$ cat config.mk
export PLATFORM = ihp-sg13g2
export DESIGN_NAME = sdram_act_pre_insert_gen_flat
export DESIGN_NICKNAME = d
export VERILOG_FILES = /design/src/rtl/sdram_act_pre_insert_gen_if.sv /design/src/rtl/sdram_act_pre_insert_gen.sv /design/src/flat_wrapper.sv
export SDC_FILE = /design/constraint.sdc
export NUM_CORES = 1
export LEC_CHECK = 0
export ABC_AREA = 1
export BUFFER_PORTS_ARGS = -buffer_cell sg13g2_buf_4
export CAP_MARGIN = 25
export CORE_MARGIN = 25
export CORE_UTILIZATION = 40
export DETAILED_ROUTE_END_ITERATION = 10
export GPL_ROUTABILITY_DRIVEN = 0
export GPL_TIMING_DRIVEN = 0
export PLACE_DENSITY_LB_ADDON = 0.3
export SKIP_CTS_REPAIR_TIMING = 1
export SLEW_MARGIN = 40
export SYNTH_ARGS = -nofsm -noshare
export SYNTH_HDL_FRONTEND = slang
export SYNTH_SLANG_ARGS = --single-unit
$ cat constraint.sdc
create_clock -name clk -period 1.7 [get_ports clk]
set_input_delay 0.17 -clock clk [delete_from_list [all_inputs] [get_ports clk]]
set_output_delay 0.17 -clock clk [all_outputs]
set_load 0.03 [all_outputs]
$ cat src/rtl/sdram_act_pre_insert_gen_if.sv
// AXI-stream style command channel used on both sides of the ACT/PRE insertion
// stage. The data and sideband widths are set by the instantiator.
interface sdram_act_pre_insert_gen_if #(
  parameter int DATA_W = 31,
  parameter int USER_W = 9
);
  logic [DATA_W-1:0] data;
  logic [USER_W-1:0] user;
  logic              valid;
  logic              ready;

  modport master (output data, output user, output valid, input  ready);
  modport slave  (input  data, input  user, input  valid, output ready);
endinterface

$ cat src/rtl/sdram_act_pre_insert_gen.sv
// SDRAM activate/precharge insertion stage.
// Sits between the user command stream and the SDRAM command sequencer. It
// tracks the open row of every bank and, in front of a read/write, emits
// PRECHARGE and/or ACTIVE as needed. In front of AUTO REFRESH it emits
// PRECHARGE ALL when any bank is open. Output is combinational from the held
// input, so a page hit goes through with zero added latency.

// Per-bank tracker: open flag (reset) and open row (not reset).
module sdram_api_bank_trk #(
  parameter int ADDR_W = 13
) (
  input  logic              clk,
  input  logic              rst_n,
  input  logic              set_open,
  input  logic              clr_open,
  input  logic [ADDR_W-1:0] row_d,
  output logic              open_q,
  output logic [ADDR_W-1:0] row_q
);
  // Open flag: an ACTIVE opens the bank, any closing command clears it.
  always_ff @(posedge clk or negedge rst_n) begin
    if (!rst_n)        open_q <= 1'b0;
    else if (set_open) open_q <= 1'b1;
    else if (clr_open) open_q <= 1'b0;
  end

  // Row register only matters while the bank is open, so it has no reset.
  always_ff @(posedge clk) begin
    if (set_open) row_q <= row_d;
  end
endmodule

module sdram_act_pre_insert_gen #(
  parameter int    BANK_N      = 4,
  parameter int    ADDR_W      = 13,
  parameter int    BURST_LEN   = -1,
  parameter string PAGE_POLICY = "open",
  parameter int    USER_W      = 9
) (
  input  logic                        clk,
  input  logic                        rst_n,
  sdram_act_pre_insert_gen_if.slave   s_axis_usr_cmd,
  sdram_act_pre_insert_gen_if.master  m_axis_inserted_cmd,
  output logic [BANK_N-1:0]           bank_open_o
);
  localparam int BA_W = $clog2(BANK_N);

  localparam logic [2:0] CMD_ACT = 3'b000;
  localparam logic [2:0] CMD_PRE = 3'b001;
  localparam logic [2:0] CMD_WR  = 3'b010;
  localparam logic [2:0] CMD_RD  = 3'b011;
  localparam logic [2:0] CMD_REF = 3'b100;

  // How A10 is produced on read/write: 0 = forced low (full page bursts
  // cannot auto-precharge), 1 = forced high (close page), 2 = from user.
  localparam int A10_MODE = (BURST_LEN == -1)         ? 0 :
                            (PAGE_POLICY == "close")  ? 1 : 2;

  // PRECHARGE ALL address: only A10 set.
  localparam logic [ADDR_W-1:0] A10_ONLY = ADDR_W'(1024);

  typedef enum logic [1:0] {ST_PASS, ST_ACT, ST_RW, ST_REF} state_e;

  state_e state_q, state_d;

  // Input command fields: {ba, row, addr, cmd}
  logic [BA_W-1:0]   in_ba;
  logic [ADDR_W-1:0] in_row;
  logic [ADDR_W-1:0] in_addr;
  logic [2:0]        in_cmd;
  logic              s_valid, m_ready;

  assign in_cmd  = s_axis_usr_cmd.data[2:0];
  assign in_addr = s_axis_usr_cmd.data[ADDR_W+2:3];
  assign in_row  = s_axis_usr_cmd.data[2*ADDR_W+2:ADDR_W+3];
  assign in_ba   = s_axis_usr_cmd.data[BA_W+2*ADDR_W+2:2*ADDR_W+3];
  assign s_valid = s_axis_usr_cmd.valid;
  assign m_ready = m_axis_inserted_cmd.ready;

  // Output command fields and handshake
  logic [BA_W-1:0]   out_ba;
  logic [ADDR_W-1:0] out_addr;
  logic [2:0]        out_cmd;
  logic              m_valid, s_ready, m_hs;

  // Bank tracking state
  logic [BANK_N-1:0]             open_vec;
  logic [BANK_N-1:0][ADDR_W-1:0] row_vec;
  logic [BANK_N-1:0]             bank_set, bank_clr;

  logic              in_rw, in_open, bank_hit, rw_a10;
  logic [ADDR_W-1:0] rw_addr;

  assign in_rw    = (in_cmd == CMD_WR) || (in_cmd == CMD_RD);
  assign in_open  = open_vec[in_ba];
  assign bank_hit = in_open && (row_vec[in_ba] == in_row);

  // Read/write address with the page-policy A10 applied.
  always_comb begin
    rw_a10 = 1'b0;
    if (A10_MODE == 1)      rw_a10 = 1'b1;
    else if (A10_MODE == 2) rw_a10 = in_addr[10];
    rw_addr     = in_addr;
    rw_addr[10] = rw_a10;
  end

  // State register; reset abandons any partial sequence.
  always_ff @(posedge clk or negedge rst_n) begin
    if (!rst_n) state_q <= ST_PASS;
    else        state_q <= state_d;
  end

  // Next state and emitted command. Input ready only on the final beat.
  always_comb begin
    state_d  = state_q;
    out_cmd  = in_cmd;
    out_ba   = in_ba;
    out_addr = in_addr;
    m_valid  = 1'b0;
    s_ready  = 1'b0;
    case (state_q)
      ST_PASS: begin
        if (s_valid) begin
          m_valid = 1'b1;
          if (in_rw) begin
            if (bank_hit) begin
              out_addr = rw_addr;
              s_ready  = m_ready;
            end else if (in_open) begin
              // Row conflict: close this bank first.
              out_cmd  = CMD_PRE;
              out_addr = '0;
              if (m_ready) state_d = ST_ACT;
            end else begin
              out_cmd  = CMD_ACT;
              out_addr = in_row;
              if (m_ready) state_d = ST_RW;
            end
          end else if ((in_cmd == CMD_REF) && (|open_vec)) begin
            out_cmd  = CMD_PRE;
            out_ba   = '0;
            out_addr = A10_ONLY;
            if (m_ready) state_d = ST_REF;
          end else begin
            s_ready = m_ready;
          end
        end
      end
      ST_ACT: begin
        m_valid  = s_valid;
        out_cmd  = CMD_ACT;
        out_addr = in_row;
        if (s_valid && m_ready) state_d = ST_RW;
      end
      ST_RW: begin
        m_valid  = s_valid;
        out_addr = rw_addr;
        s_ready  = s_valid && m_ready;
        if (s_valid && m_ready) state_d = ST_PASS;
      end
      ST_REF: begin
        m_valid = s_valid;
        s_ready = s_valid && m_ready;
        if (s_valid && m_ready) state_d = ST_PASS;
      end
      default: state_d = ST_PASS;
    endcase
  end

  assign m_hs = m_valid && m_ready;

  // Tracking events decoded from the command actually handed downstream.
  logic trk_act, trk_pre_one, trk_pre_all, trk_rw_cls;
  assign trk_act     = m_hs && (out_cmd == CMD_ACT);
  assign trk_pre_one = m_hs && (out_cmd == CMD_PRE) && !out_addr[10];
  assign trk_pre_all = m_hs && (out_cmd == CMD_PRE) &&  out_addr[10];
  assign trk_rw_cls  = m_hs && ((out_cmd == CMD_WR) || (out_cmd == CMD_RD)) && out_addr[10];

  // One tracker per bank.
  for (genvar b = 0; b < BANK_N; b++) begin : g_bank
    logic sel;
    assign sel         = (out_ba == BA_W'(b));
    assign bank_set[b] = trk_act && sel;
    assign bank_clr[b] = trk_pre_all || ((trk_pre_one || trk_rw_cls) && sel);

    sdram_api_bank_trk #(.ADDR_W(ADDR_W)) u_trk (
      .clk      (clk),
      .rst_n    (rst_n),
      .set_open (bank_set[b]),
      .clr_open (bank_clr[b]),
      .row_d    (out_addr),
      .open_q   (open_vec[b]),
      .row_q    (row_vec[b])
    );
  end

  assign s_axis_usr_cmd.ready      = s_ready;
  assign m_axis_inserted_cmd.data  = {out_ba, out_addr, out_cmd};
  assign m_axis_inserted_cmd.user  = s_axis_usr_cmd.user;
  assign m_axis_inserted_cmd.valid = m_valid;
  assign bank_open_o               = open_vec;
endmodule

$ cat src/flat_wrapper.sv
// flat-port wrapper written by rule: the top's interface ports become plain ports
module sdram_act_pre_insert_gen_flat 
#(
  parameter int    BANK_N      = 4,
  parameter int    ADDR_W      = 13,
  parameter int    BURST_LEN   = -1,
  parameter string PAGE_POLICY = "    ",
  parameter int    USER_W      = 9
)
  (clk, rst_n, bank_open_o, s_axis_usr_cmd_data, s_axis_usr_cmd_user, s_axis_usr_cmd_valid, s_axis_usr_cmd_ready, m_axis_inserted_cmd_data, m_axis_inserted_cmd_user, m_axis_inserted_cmd_valid, m_axis_inserted_cmd_ready);
  sdram_act_pre_insert_gen_if #(.DATA_W(((2) + 2*ADDR_W + 3)), .USER_W(USER_W)) s_axis_usr_cmd_i ();
  sdram_act_pre_insert_gen_if #(.DATA_W(((2) + ADDR_W + 3)), .USER_W(USER_W)) m_axis_inserted_cmd_i ();
  input  logic clk;
  input  logic rst_n;
  output logic [BANK_N-1:0] bank_open_o;
  input wire logic [$bits(s_axis_usr_cmd_i.data)-1:0] s_axis_usr_cmd_data;
  input wire logic [$bits(s_axis_usr_cmd_i.user)-1:0] s_axis_usr_cmd_user;
  input wire logic [$bits(s_axis_usr_cmd_i.valid)-1:0] s_axis_usr_cmd_valid;
  output wire logic [$bits(s_axis_usr_cmd_i.ready)-1:0] s_axis_usr_cmd_ready;
  output wire logic [$bits(m_axis_inserted_cmd_i.data)-1:0] m_axis_inserted_cmd_data;
  output wire logic [$bits(m_axis_inserted_cmd_i.user)-1:0] m_axis_inserted_cmd_user;
  output wire logic [$bits(m_axis_inserted_cmd_i.valid)-1:0] m_axis_inserted_cmd_valid;
  input wire logic [$bits(m_axis_inserted_cmd_i.ready)-1:0] m_axis_inserted_cmd_ready;
  assign s_axis_usr_cmd_i.data = s_axis_usr_cmd_data;
  assign s_axis_usr_cmd_i.user = s_axis_usr_cmd_user;
  assign s_axis_usr_cmd_i.valid = s_axis_usr_cmd_valid;
  assign s_axis_usr_cmd_ready = s_axis_usr_cmd_i.ready;
  assign m_axis_inserted_cmd_data = m_axis_inserted_cmd_i.data;
  assign m_axis_inserted_cmd_user = m_axis_inserted_cmd_i.user;
  assign m_axis_inserted_cmd_valid = m_axis_inserted_cmd_i.valid;
  assign m_axis_inserted_cmd_i.ready = m_axis_inserted_cmd_ready;
  sdram_act_pre_insert_gen #(.BANK_N(BANK_N), .ADDR_W(ADDR_W), .BURST_LEN(BURST_LEN), .PAGE_POLICY(PAGE_POLICY), .USER_W(USER_W)) u_core (.clk(clk), .rst_n(rst_n), .s_axis_usr_cmd(s_axis_usr_cmd_i), .m_axis_inserted_cmd(m_axis_inserted_cmd_i), .bank_open_o(bank_open_o));
endmodule
# Word level (Yosys, flattened, before mapping)
# Index checks and enable logic that the tools add are counted.
# op_classes
n_addsub	0
mul	0
div_mod_pow	0
n_lt_le_gt_ge	1
n_eq_ne	21
shifts	0
n_mux	46
n_bitwise	0
n_reduce_logical	37
# ops
op	count
$mux 13	6
$pmux 13 s3	1
$mux 2	14
$bmux 13 s2	1
$logic_and 1x1->1	18
$mux 1	15
$eq 13x13->1	1
$eq 3x2->1 const B	4
$mux 3	4
$eq 2x2->1 const B	4
$reduce_and 8->1	1
$reduce_bool 2->1	4
$logic_or 1x1->1	7
$ne 3x2->1 const B	2
$ne 3x3->1 const B	2
$pmux 2 s3	1
$pmux 3 s2	1
$eq 2x1->1 const B	2
$logic_not 2->1	2
$ne 2x1->1 const B	2
$pmux 1 s2	2
$reduce_or 4->1	1
$eq 3x1->1 const B	1
$eq 3x3->1 const B	1
8 further kinds	8
# word_totals
regBits	58
latch_bits	0
ram_bits	0
romBits	0
input_bits	44
output_inout_bits	33
wordCells	114
memories	0

# Depth between registers and ports, before layout
# Gate-level depths: netlist of run 1.
# depth
depth_word	17
ltp_mapped	22
depth_no_buf	19

# By module
# From an unflattened synthesis of run 1, not the netlist that was laid out.
# hier_totals
cells_unflattened	532
area_unflattened_um2	7228.2
# by_module_without_submodules
mod	n_inst	cells_each	area_each_um2	seq_area_each_um2
sdram_api_bank_trk	4	60	1115.9	685.8
sdram_act_pre_insert_gen	1	292	2764.7	98.0

# Worst setup path after synthesis of run 1
# Ideal clock, no wire load.
# synth_timing
path_kind	input port to flip-flop
startpoint	input s_axis_usr_cmd_data[29]
endpoint	register u_core.g_bank[3].u_trk.row_q[9]
setup_time_ns	0.118
arrival_time_ns	1.535
t_required_ns	1.582
setup_slack_ns	0.047
stages	19
n_path_buf	3
path_cell_list	buf_16 -> inv_16 -> buf_16 -> nand2_1 -> nand3_1 -> nand2_2 -> xnor2_1 -> nor2_1 -> nand2_1 -> nor2_2 -> nand2_2 -> nand2_2 -> nand2_2 -> nand2_2 -> nand2_2 -> nor2_2 -> nand2_2 -> buf_8 -> mux2_1
# synth_between
elab_chain_cells	11
elab_cells_between_ends	24
cone_classes	2 x eq/ne; 18 x mux; 4 x reduce/logical
# synth_rtl
item	line_no	rtl
start: declaration	flat_wrapper.sv:16	input wire logic [$bits(s_axis_usr_cmd_i.data)-1:0] s_axis_usr_cmd_data;
$bmux 13 s2	sdram_act_pre_insert_gen.sv:96	assign bank_hit = in_open && (row_vec[in_ba] == in_row);
$mux 13 (not written as such)	sdram_act_pre_insert_gen.sv:96	
$eq 13x13->1	sdram_act_pre_insert_gen.sv:96	
$logic_and 1x1->1	sdram_act_pre_insert_gen.sv:96	
$mux 3 (*)	sdram_act_pre_insert_gen.sv:126	if (bank_hit) begin
$mux 3 (*)	sdram_act_pre_insert_gen.sv:125	if (in_rw) begin
$mux 3 (*)	sdram_act_pre_insert_gen.sv:123	if (s_valid) begin
$pmux 3 s2 (*)	sdram_act_pre_insert_gen.sv:121	case (state_q)
via m_axis_inserted_cmd_data[0]	flat_wrapper.sv:20	output wire logic [$bits(m_axis_inserted_cmd_i.data)-1:0] m_axis_inserted_cmd_data;
$logic_not 3->1 (*)	sdram_act_pre_insert_gen.sv:174	assign trk_act = m_hs && (out_cmd == CMD_ACT);
$logic_and 1x1->1 (*)	sdram_act_pre_insert_gen.sv:174	
$logic_and 1x1->1 (*)	sdram_act_pre_insert_gen.sv:183	assign bank_set[b] = trk_act && sel;
end signal: assignment	sdram_act_pre_insert_gen.sv:29	if (set_open) row_q <= row_d;
end: declaration	sdram_act_pre_insert_gen.sv:18	output logic [ADDR_W-1:0] row_q
# The timed path passes the listed nets; every way through them passes the cells marked *. The select of a mux whose other input is x is not followed.
# A chain may end at the register's enable or synchronous reset.

# Worst setup path in the final report of run 1
# layout_timing
startpoint	input s_axis_usr_cmd_data[29]
endpoint	output m_axis_inserted_cmd_data[5]
# layout_between
elab_chain_cells	8
elab_cells_between_ends	11
cone_classes	1 x eq/ne; 9 x mux; 1 x reduce/logical
# layout_rtl
item	line_no
$bmux 13 s2	sdram_act_pre_insert_gen.sv:96
$mux 13 (not written as such)	sdram_act_pre_insert_gen.sv:96
$eq 13x13->1	sdram_act_pre_insert_gen.sv:96
$logic_and 1x1->1	sdram_act_pre_insert_gen.sv:96
$mux 13 (*)	sdram_act_pre_insert_gen.sv:126
$mux 13 (*)	sdram_act_pre_insert_gen.sv:125
$mux 13 (*)	sdram_act_pre_insert_gen.sv:123
$pmux 13 s3 (*)	sdram_act_pre_insert_gen.sv:121
end: declaration	flat_wrapper.sv:20
# Every way passes the cells marked *; elsewhere a longest branch is shown, timed or not. The select of a mux whose other input is x is not followed.

==> metrics.txt, run 1 <==
WL Metal4 706 µm; Max clock buf depth 2; Initial Utilization 41.29%; worst setup margin -0.3437 ns; remaining global-route overflow 0; CTS tree done; outcome finished, violations left; max-slew violations 0; Max Cap Viol 0; n_taps 0; Max FO, Critical Path 8; Slowest-stage cell, CP buf_1; post-DR vias/cell 5.402; total CTS buffers 17; largest net degree at the start of global routing 17; Final min period 2.044 ns; Fill cells 826; full die area 31760 µm²; multi-input logic area 3155 µm²; Post-Syn Area per Cell 15.51 µm²; Metal2 wire length 8.401 mm; worst path cell trace buf_16 > buf_8 > buf_1 > nand2_1 > nand3_1 > nand2_1 > xnor2_1 > nor2_1 > nand2_1 > nor2_2 > nand3_1 > nand2_1 > a21o_2 > buf_8 > buf_1 > nand2_2 > nand2_2 > buf_8; CP startpoint kind primary input; Post-DP HPWL 12.13 mm; initial DRC count 167; vias in the first global route 3233; P_leak 0.4833 µW; Metal3 wire length 6.977 mm; Clock Skews 0.005987 ns; routed len/inst 25.77 µm; Core Util, Final 60.09%; Worst-path clk slew 0.03 ns; dpl cells 553; Root Driver buf_4; Worst Path Required 1.53 ns; DRC violations left 0; first-pass GRT wire length 22.72 mm; cell mode on critical path nand2_1; CTS sink count 58; Cell Area, Synth 6575 µm²; share of layout cells above drive strength 1 32.16%; placed cell area 7983 µm²; row count 33; Net count, final 665; critical path's largest stage delay 0.17 ns; HP Class in2async; post-synthesis register bit count 58; Pre-antenna DRT Iters 4; Clock Latency Late Sink 0.33 ns; CP endpoint kind output port; die height 178.2 µm; Core Box Area 15930 µm²; power per cell area 648.4 nW/µm²; final non-filler cell total 625; H-tree Lvls 4; VDD IR-drop max 0.006192 V; Seq/Total Area, Yosys 43.21%; Ant. Diodes 0; ys flop type dfrbpq_1; Finished Cell Area 9571 µm²; Least-Margin Pin Slew 0.2149 ns; DRT antenna net count 0; area grow syn2layout 45.56%; Crit Path Class in2out; register area 2852 µm²; Syn. warnings 1; cell count after synthesis 424; failing checks max-fanout violations, negative setup slack; final hold vios 0; Slew Limit Headroom 91.43%; initial antenna violation count 0; Ports 77; RSZ-0062 raised after global routing yes; vias 3376; Synth cell types 29; I/O Buffers 65; drt total wl 16.10 mm; GRT Total Usage 6.690%; Peak Freq 489.3 MHz; Horiz. Die Dim 178.2 µm; Worst Path Arrival 1.87 ns; max-fanout violation count 1; Setup-failing EPs final 68; fin crit share 120.2%
[cell usage after synthesis, drive strengths merged (2+ instances only)]
library cell,instances,area share (%)
nor2,33,3.9
o21ai,13,1.8
nor3,2,0.28
nand2,156,18
buf,30,7.9
xnor2,7,1.5
mux2,47,13
dfrbpq,58,43
nand3,30,4.1
inv,27,2.9
nand3b,3,0.58
a21oi,9,1.2
[final timing paths]
path / slack (ns) / to / cells after the start / start
min in group clk: 0.17 / u_core.g_bank[1].u_trk.row_q[0] / 4 / s_axis_usr_cmd_data[3]
min: 0.05 / u_core.g_bank[0].u_trk.open_q / 1 / rst_n
max: -0.34 / m_axis_inserted_cmd_data[5] / 18 / s_axis_usr_cmd_data[29]
min reg2reg: 0.30 / u_core.g_bank[1].u_trk.row_q[10] / 2 / u_core.g_bank[1].u_trk.row_q[10]
max reg2reg: -0.12 / u_core.g_bank[2].u_trk.row_q[6] / 18 / u_core.g_bank[3].u_trk.row_q[10]
max in group asynchronous: 1.63 / u_core.g_bank[2].u_trk.open_q / 1 / rst_n
[worst max-delay path, delay by kind of cell]
kind            cells  cell delay [ns]
compound gates      1             0.14
xor+xnor            1             0.12
buf+inv             6             0.58
simple gates       10             0.85
[logic make-up after synthesis]
| logic type | count (synthesis) | share of synthesized area (%) |
|---|---|---|
| AOI/OAI and AO/OA | 25 | 3.614 |
| xor gates and xnor gates | 8 | 1.766 |
| buffers and inverters | 57 | 10.73 |
| DFF | 58 | 43.21 |
| muxes | 47 | 12.97 |
| other | 1 | 0.1104 |
| and+or+nand+nor | 228 | 27.59 |
[metal layers]
| layer | up-vias | GRT usage (%) | part of all wire, % |
|---|---|---|---|
| Metal1 | 1750 | - | - |
| Metal4 | 2 | 0.01434 | 4.4 |
| Metal5 | - | 0 | 0.11 |
| Metal3 | 91 | 10.78 | 43 |
| Metal2 | 1533 | 16.61 | 52 |
[where the power goes]
part | internal [µW] | switching [µW]
Clock | 717 | 402
Combinational | 1150 | 1040
Sequential | 2680 | 218
[final cells by class]
type | instances | area share [%]
Tie cell | 52 | 3.943
Multi-Input combinational cell | 308 | 32.97
Buffer | 30 | 5.877
Clock inverter | 6 | 0.3412
Inverter | 27 | 1.991
Clock buffer | 17 | 4.095
Sequential cell | 58 | 29.80
Timing Repair Buffer | 127 | 20.99
[registers in the layout (all words and copies together), names as in the netlist]
signal                      count
u_core.state_q                  2
u_core.g_bank.u_trk.row_q      52
u_core.g_bank.u_trk.open_q      4
[through the flow]
| stage | setup WS (ns) | TNS [ns] | hold WS [ns] | power [µW] |
|---|---|---|---|---|
| final | -0.3437 | -7.278 | 0.04910 | 6206 |
| after global routing | -0.4817 | -14.28 | 0.02292 | 6525 |
| after CTS | -0.7949 | -23.22 | 0.02812 | 5708 |
| after detailed placement | -0.7882 | -42.51 | 0.2894 | 4570 |
| after global placement | -0.3063 | -13.07 | 0.2794 | 4491 |
| after floorplan | 0.04661 | 0 | 0.2670 | 3943 |
[cell usage in the layout, fill, tap and decap left out, drive strengths merged]
cell type    n
a21o         1
a21oi        9
a221oi       1
a22oi        1
and2         1
buf        174
dfrbpq      58
inv         33
mux2        47
nand2      156
nand2b       1
nand3       30
nand3b       3
nand4        1
nor2        33
nor2b        1
nor3         2
o21ai       13
tiehi       52
xnor2        7
xor2         1
Note: power is estimated with default switching activity, not from simulation.
==> inputs of run 2 (changes only) <==
Settings changed: ABC_AREA 1 to default.
==> run 2 against run 1 <==
  * Cell count is 9.6% lower
  * Global-route usage is 0.22 points lower
  * Synthesized area is 0.52% lower
  * First-iteration DRC count is 7.2% lower
  * Largest power group unchanged
  * Synthesized cell count is 23% lower
  * Wire length is 0.64% lower
  * Non-clock buffer count is 40 higher
  * The flow still finishes with violations (max-fanout violations, negative setup slack)
  * Combinational power is 24% lower
==> metrics.txt, run 2 <==
critical path's largest stage delay 0.27 ns (was 0.17 ns); top post-synthesis cells by area dfrbpq_1 43%, mux2_1 15%, mux4_1 8.2% (was dfrbpq_1 43%, nand2_1 15%, mux2_1 13%); cell taking the most area after synthesis dfrbpq_1 (unchanged); GRT Total Usage 6.467% (was 6.690%); outcome finished, violations left (unchanged); P_leak 0.4786 µW (was 0.4833 µW); largest registers u_core.g_bank.u_trk.row_q x52, u_core.g_bank.u_trk.open_q x4, u_core.state_q x2 (unchanged); n_taps 0 (unchanged); Post-DP HPWL 12.03 mm (was 12.13 mm); cell count after synthesis 328 (was 424); initial antenna violation count 0 (unchanged); fin crit share 119.7% (was 120.2%); Synth top cells by count 58 x dfrbpq_1, 53 x mux2_1, 27 x inv_1 (was 140 x nand2_1, 58 x dfrbpq_1, 47 x mux2_1); CP endpoint kind output port (unchanged); vias 3216 (was 3376); Post-Syn Area per Cell 19.94 µm² (was 15.51 µm²); hold slack 0.05890 ns (was 0.04910 ns); post-DR vias/cell 5.692 (was 5.402); Initial Utilization 41.22% (was 41.29%); Worst R2R Setup Slack -0.18 ns (was -0.12 ns); VDD IR-drop max 0.008965 V (was 0.006192 V); CTS sink count 58 (unchanged); Peak Freq 491.3 MHz (was 489.3 MHz); Pre-antenna DRT Iters 4 (unchanged); Slew Limit Headroom 89.36% (was 91.43%); failing checks max-fanout violations, negative setup slack (unchanged); Root Driver buf_4 (unchanged); ys flop type dfrbpq_1 (unchanged); most common cell in the netlist dfrbpq_1 (was nand2_1); Net count, final 605 (was 665); Register-to-Register Path Depth 13 (was 18); WP buf/inv 7 (was 6); register area 2845 µm² (was 2852 µm²); most frequent cells in the layout 90 x buf_1, 56 x buf_4, 56 x dfrbpq_1 (was 108 x nand2_1, 53 x buf_8, 53 x buf_4); routed len/inst 28.32 µm (was 25.77 µm); final hold vios 0 (unchanged); Worst Path Required 1.53 ns (about the same); multi-input logic area 3148 µm² (was 3155 µm²); Ports 77 (unchanged); max-slew violations 0 (unchanged); Worst-path clk slew 0.03 ns (about the same); largest net degree at the start of global routing 17 (unchanged); Worst Path Arrival 1.87 ns (about the same); max FFs per register 52 (unchanged); vias in the first global route 3127 (was 3233); worst r2r dst u_core.g_bank[0].u_trk.row_q[9] (was u_core.g_bank[2].u_trk.row_q[6]); Horiz. Die Dim 177.9 µm (was 178.2 µm); Seq/Total Area, Yosys 43.44% (was 43.21%); power per cell area 569.0 nW/µm² (was 648.4 nW/µm²); Ant. Diodes 0 (unchanged); Crit Path Class in2out (unchanged); pre-CTS WS -0.9631 ns (was -0.7882 ns); worst r2r src u_core.g_bank[3].u_trk.row_q[5] (was u_core.g_bank[3].u_trk.row_q[10]); Syn. warnings 1 (unchanged); worst setup margin -0.3352 ns (was -0.3437 ns); area grow syn2layout 47.52% (was 45.56%); H-tree Lvls 4 (unchanged); Worst Setup SP s_axis_usr_cmd_data[29] (unchanged); first-pass GRT wire length 22.28 mm (was 22.72 mm); CTS tree done (unchanged); initial DRC count 155 (was 167); full die area 31640 µm² (was 31760 µm²); Cell Area, Synth 6541 µm² (was 6575 µm²); Max FO, Critical Path 8 (unchanged); remaining global-route overflow 0 (unchanged); RSZ-0062 raised after global routing yes (unchanged); Max Cap Viol 0 (unchanged); post-synthesis register bit count 58 (unchanged); Clock Skews 0.005331 ns (was 0.005987 ns); Top reg by flops u_core.g_bank.u_trk.row_q (unchanged); Crit path max-delay family buffers and inverters (was simple AND/OR/NAND/NOR gates); max-fanout violation count 1 (unchanged); Final min period 2.035 ns (was 2.044 ns); Max clock buf depth 2 (unchanged); Synth cell types 36 (was 29); Setup-failing EPs final 67 (was 68); Clock Latency Late Sink 0.33 ns (about the same); Core Box Area 15870 µm² (was 15930 µm²); total CTS buffers 17 (unchanged); worst path cell trace buf_16 > buf_16 > buf_4 > mux4_1 > xor2_1 > nor4_1 > nand4_1 > buf_2 > buf_8 > buf_16 > a221oi_1 > a21o_2 > buf_8 (was buf_16 > buf_8 > buf_1 > nand2_1 > nand3_1 > nand2_1 > xnor2_1 > nor2_1 > nand2_1 > nor2_2 > nand3_1 > nand2_1 > a21o_2 > buf_8 > buf_1 > nand2_2 > nand2_2 > buf_8); cell mode on critical path buf_16 (was nand2_1); HP Class in2async (unchanged); drt total wl 16.00 mm (was 16.10 mm); CP startpoint kind primary input (unchanged); die height 177.9 µm (was 178.2 µm); DRC violations left 0 (unchanged); Fill cells 775 (was 826); DRT antenna net count 0 (unchanged); I/O Buffers 65 (unchanged); Slowest-stage cell, CP mux4_1 (was buf_1); commonest non-fill, non-tap cell in the layout buf_1 (was nand2_1); share of layout cells above drive strength 1 27.96% (was 32.16%); top cell type's share of synthesized area 43.44% (was 43.21%); Least-Margin Pin Slew 0.2669 ns (was 0.2149 ns); row count 33 (unchanged)
==> run 2: changes by cell type after synthesis, sizes merged, moves of 6 or more <==
cell | previous run | this run
xor2 | 1 | 10
nor3 | 2 | 8
a221oi | 1 | 19
nor2 | 33 | 12
nor4 | 0 | 7
mux4 | 0 | 14
nand2 | 156 | 10
mux2 | 47 | 53
a21o | 1 | 16
nand3 | 30 | 5
o21ai | 13 | 5
==> run 2: routing by layer <==
metal | GRT usage (%) | routed length, µm | part of all wire, %
Metal4 | 0.2159 | 477 | 3.0
Metal5 | 0 | 0 | 0
Metal3 | 11.12 | 7396 | 46
Metal2 | 14.95 | 8127 | 51
==> run 2: worst reg2reg max path, stage delays in order (launching register included) <==
cell and delay (ns):
dfrbpq_1 0.18, mux4_1 0.19, xor2_1 0.13, nor4_1 0.18
nand4_1 0.14, buf_2 0.12, buf_8 0.08, buf_16 0.07
a221oi_1 0.18, a21o_2 0.14, buf_1 0.09, buf_1 0.08
buf_1 0.07, mux2_1 0.09
==> run 2: worst max path at each step <==
stage	depth (start not counted)	end	slack [ns]
final	13	m_axis_inserted_cmd_data[12]	-0.34
after global routing	10	m_axis_inserted_cmd_data[3]	-0.45
after CTS	12	m_axis_inserted_cmd_data[12]	-0.88
after detailed placement	13	u_core.g_bank[1].u_trk.row_q[10]	-0.96
after global placement	10	m_axis_inserted_cmd_data[14]	-0.31
after floorplan	12	u_core.g_bank[1].u_trk.row_q[10]	0.003
==> run 2: cells by family after synthesis <==
| group | synth area share [%] |
|---|---|
| AOI/OAI and AO/OA | 10.79 |
| xor gates and xnor gates | 3.107 |
| buffers and inverters | 9.459 |
| DFF | 43.44 |
| muxes | 22.86 |
| other | 0.1110 |
| and+or+nand+nor | 10.24 |
==> run 2: area by class of cell <==
cell class / instances / share of cell area (%)
clock inverter: 6 / 0.3385
timing repair buffer: 163 / 22.53
sequential: 58 / 29.48
multi-input combinational: 207 / 32.63
clock buffer: 17 / 4.062
buffer: 34 / 5.378
inverter: 28 / 1.674
tie: 52 / 3.911
==> run 2: stage by stage <==
| step | power, µW | instance area, µm² | std cells | utilization (%) | setup TNS, ns |
|---|---|---|---|---|---|
| floorplan | 3592 | 6911 | 379 | - | 0 |
| global placement | 4034 | 7855 | 444 | 49.50 | -15.69 |
| detailed placement | 4091 | 7956 | 458 | 50.14 | -54.44 |
| CTS | 5234 | 8381 | 481 | 52.82 | -35.15 |
| global route | 5748 | 9649 | 565 | 60.81 | -19.64 |
| finish | 5490 | 9649 | 565 | 60.81 | -10.10 |
==> run 2: power breakdown <==
group | internal, µW | total (µW) | switching (µW)
Sequential | 2510 | 2690 | 177
Clock | 717 | 1130 | 414
Combinational | 905 | 1670 | 768
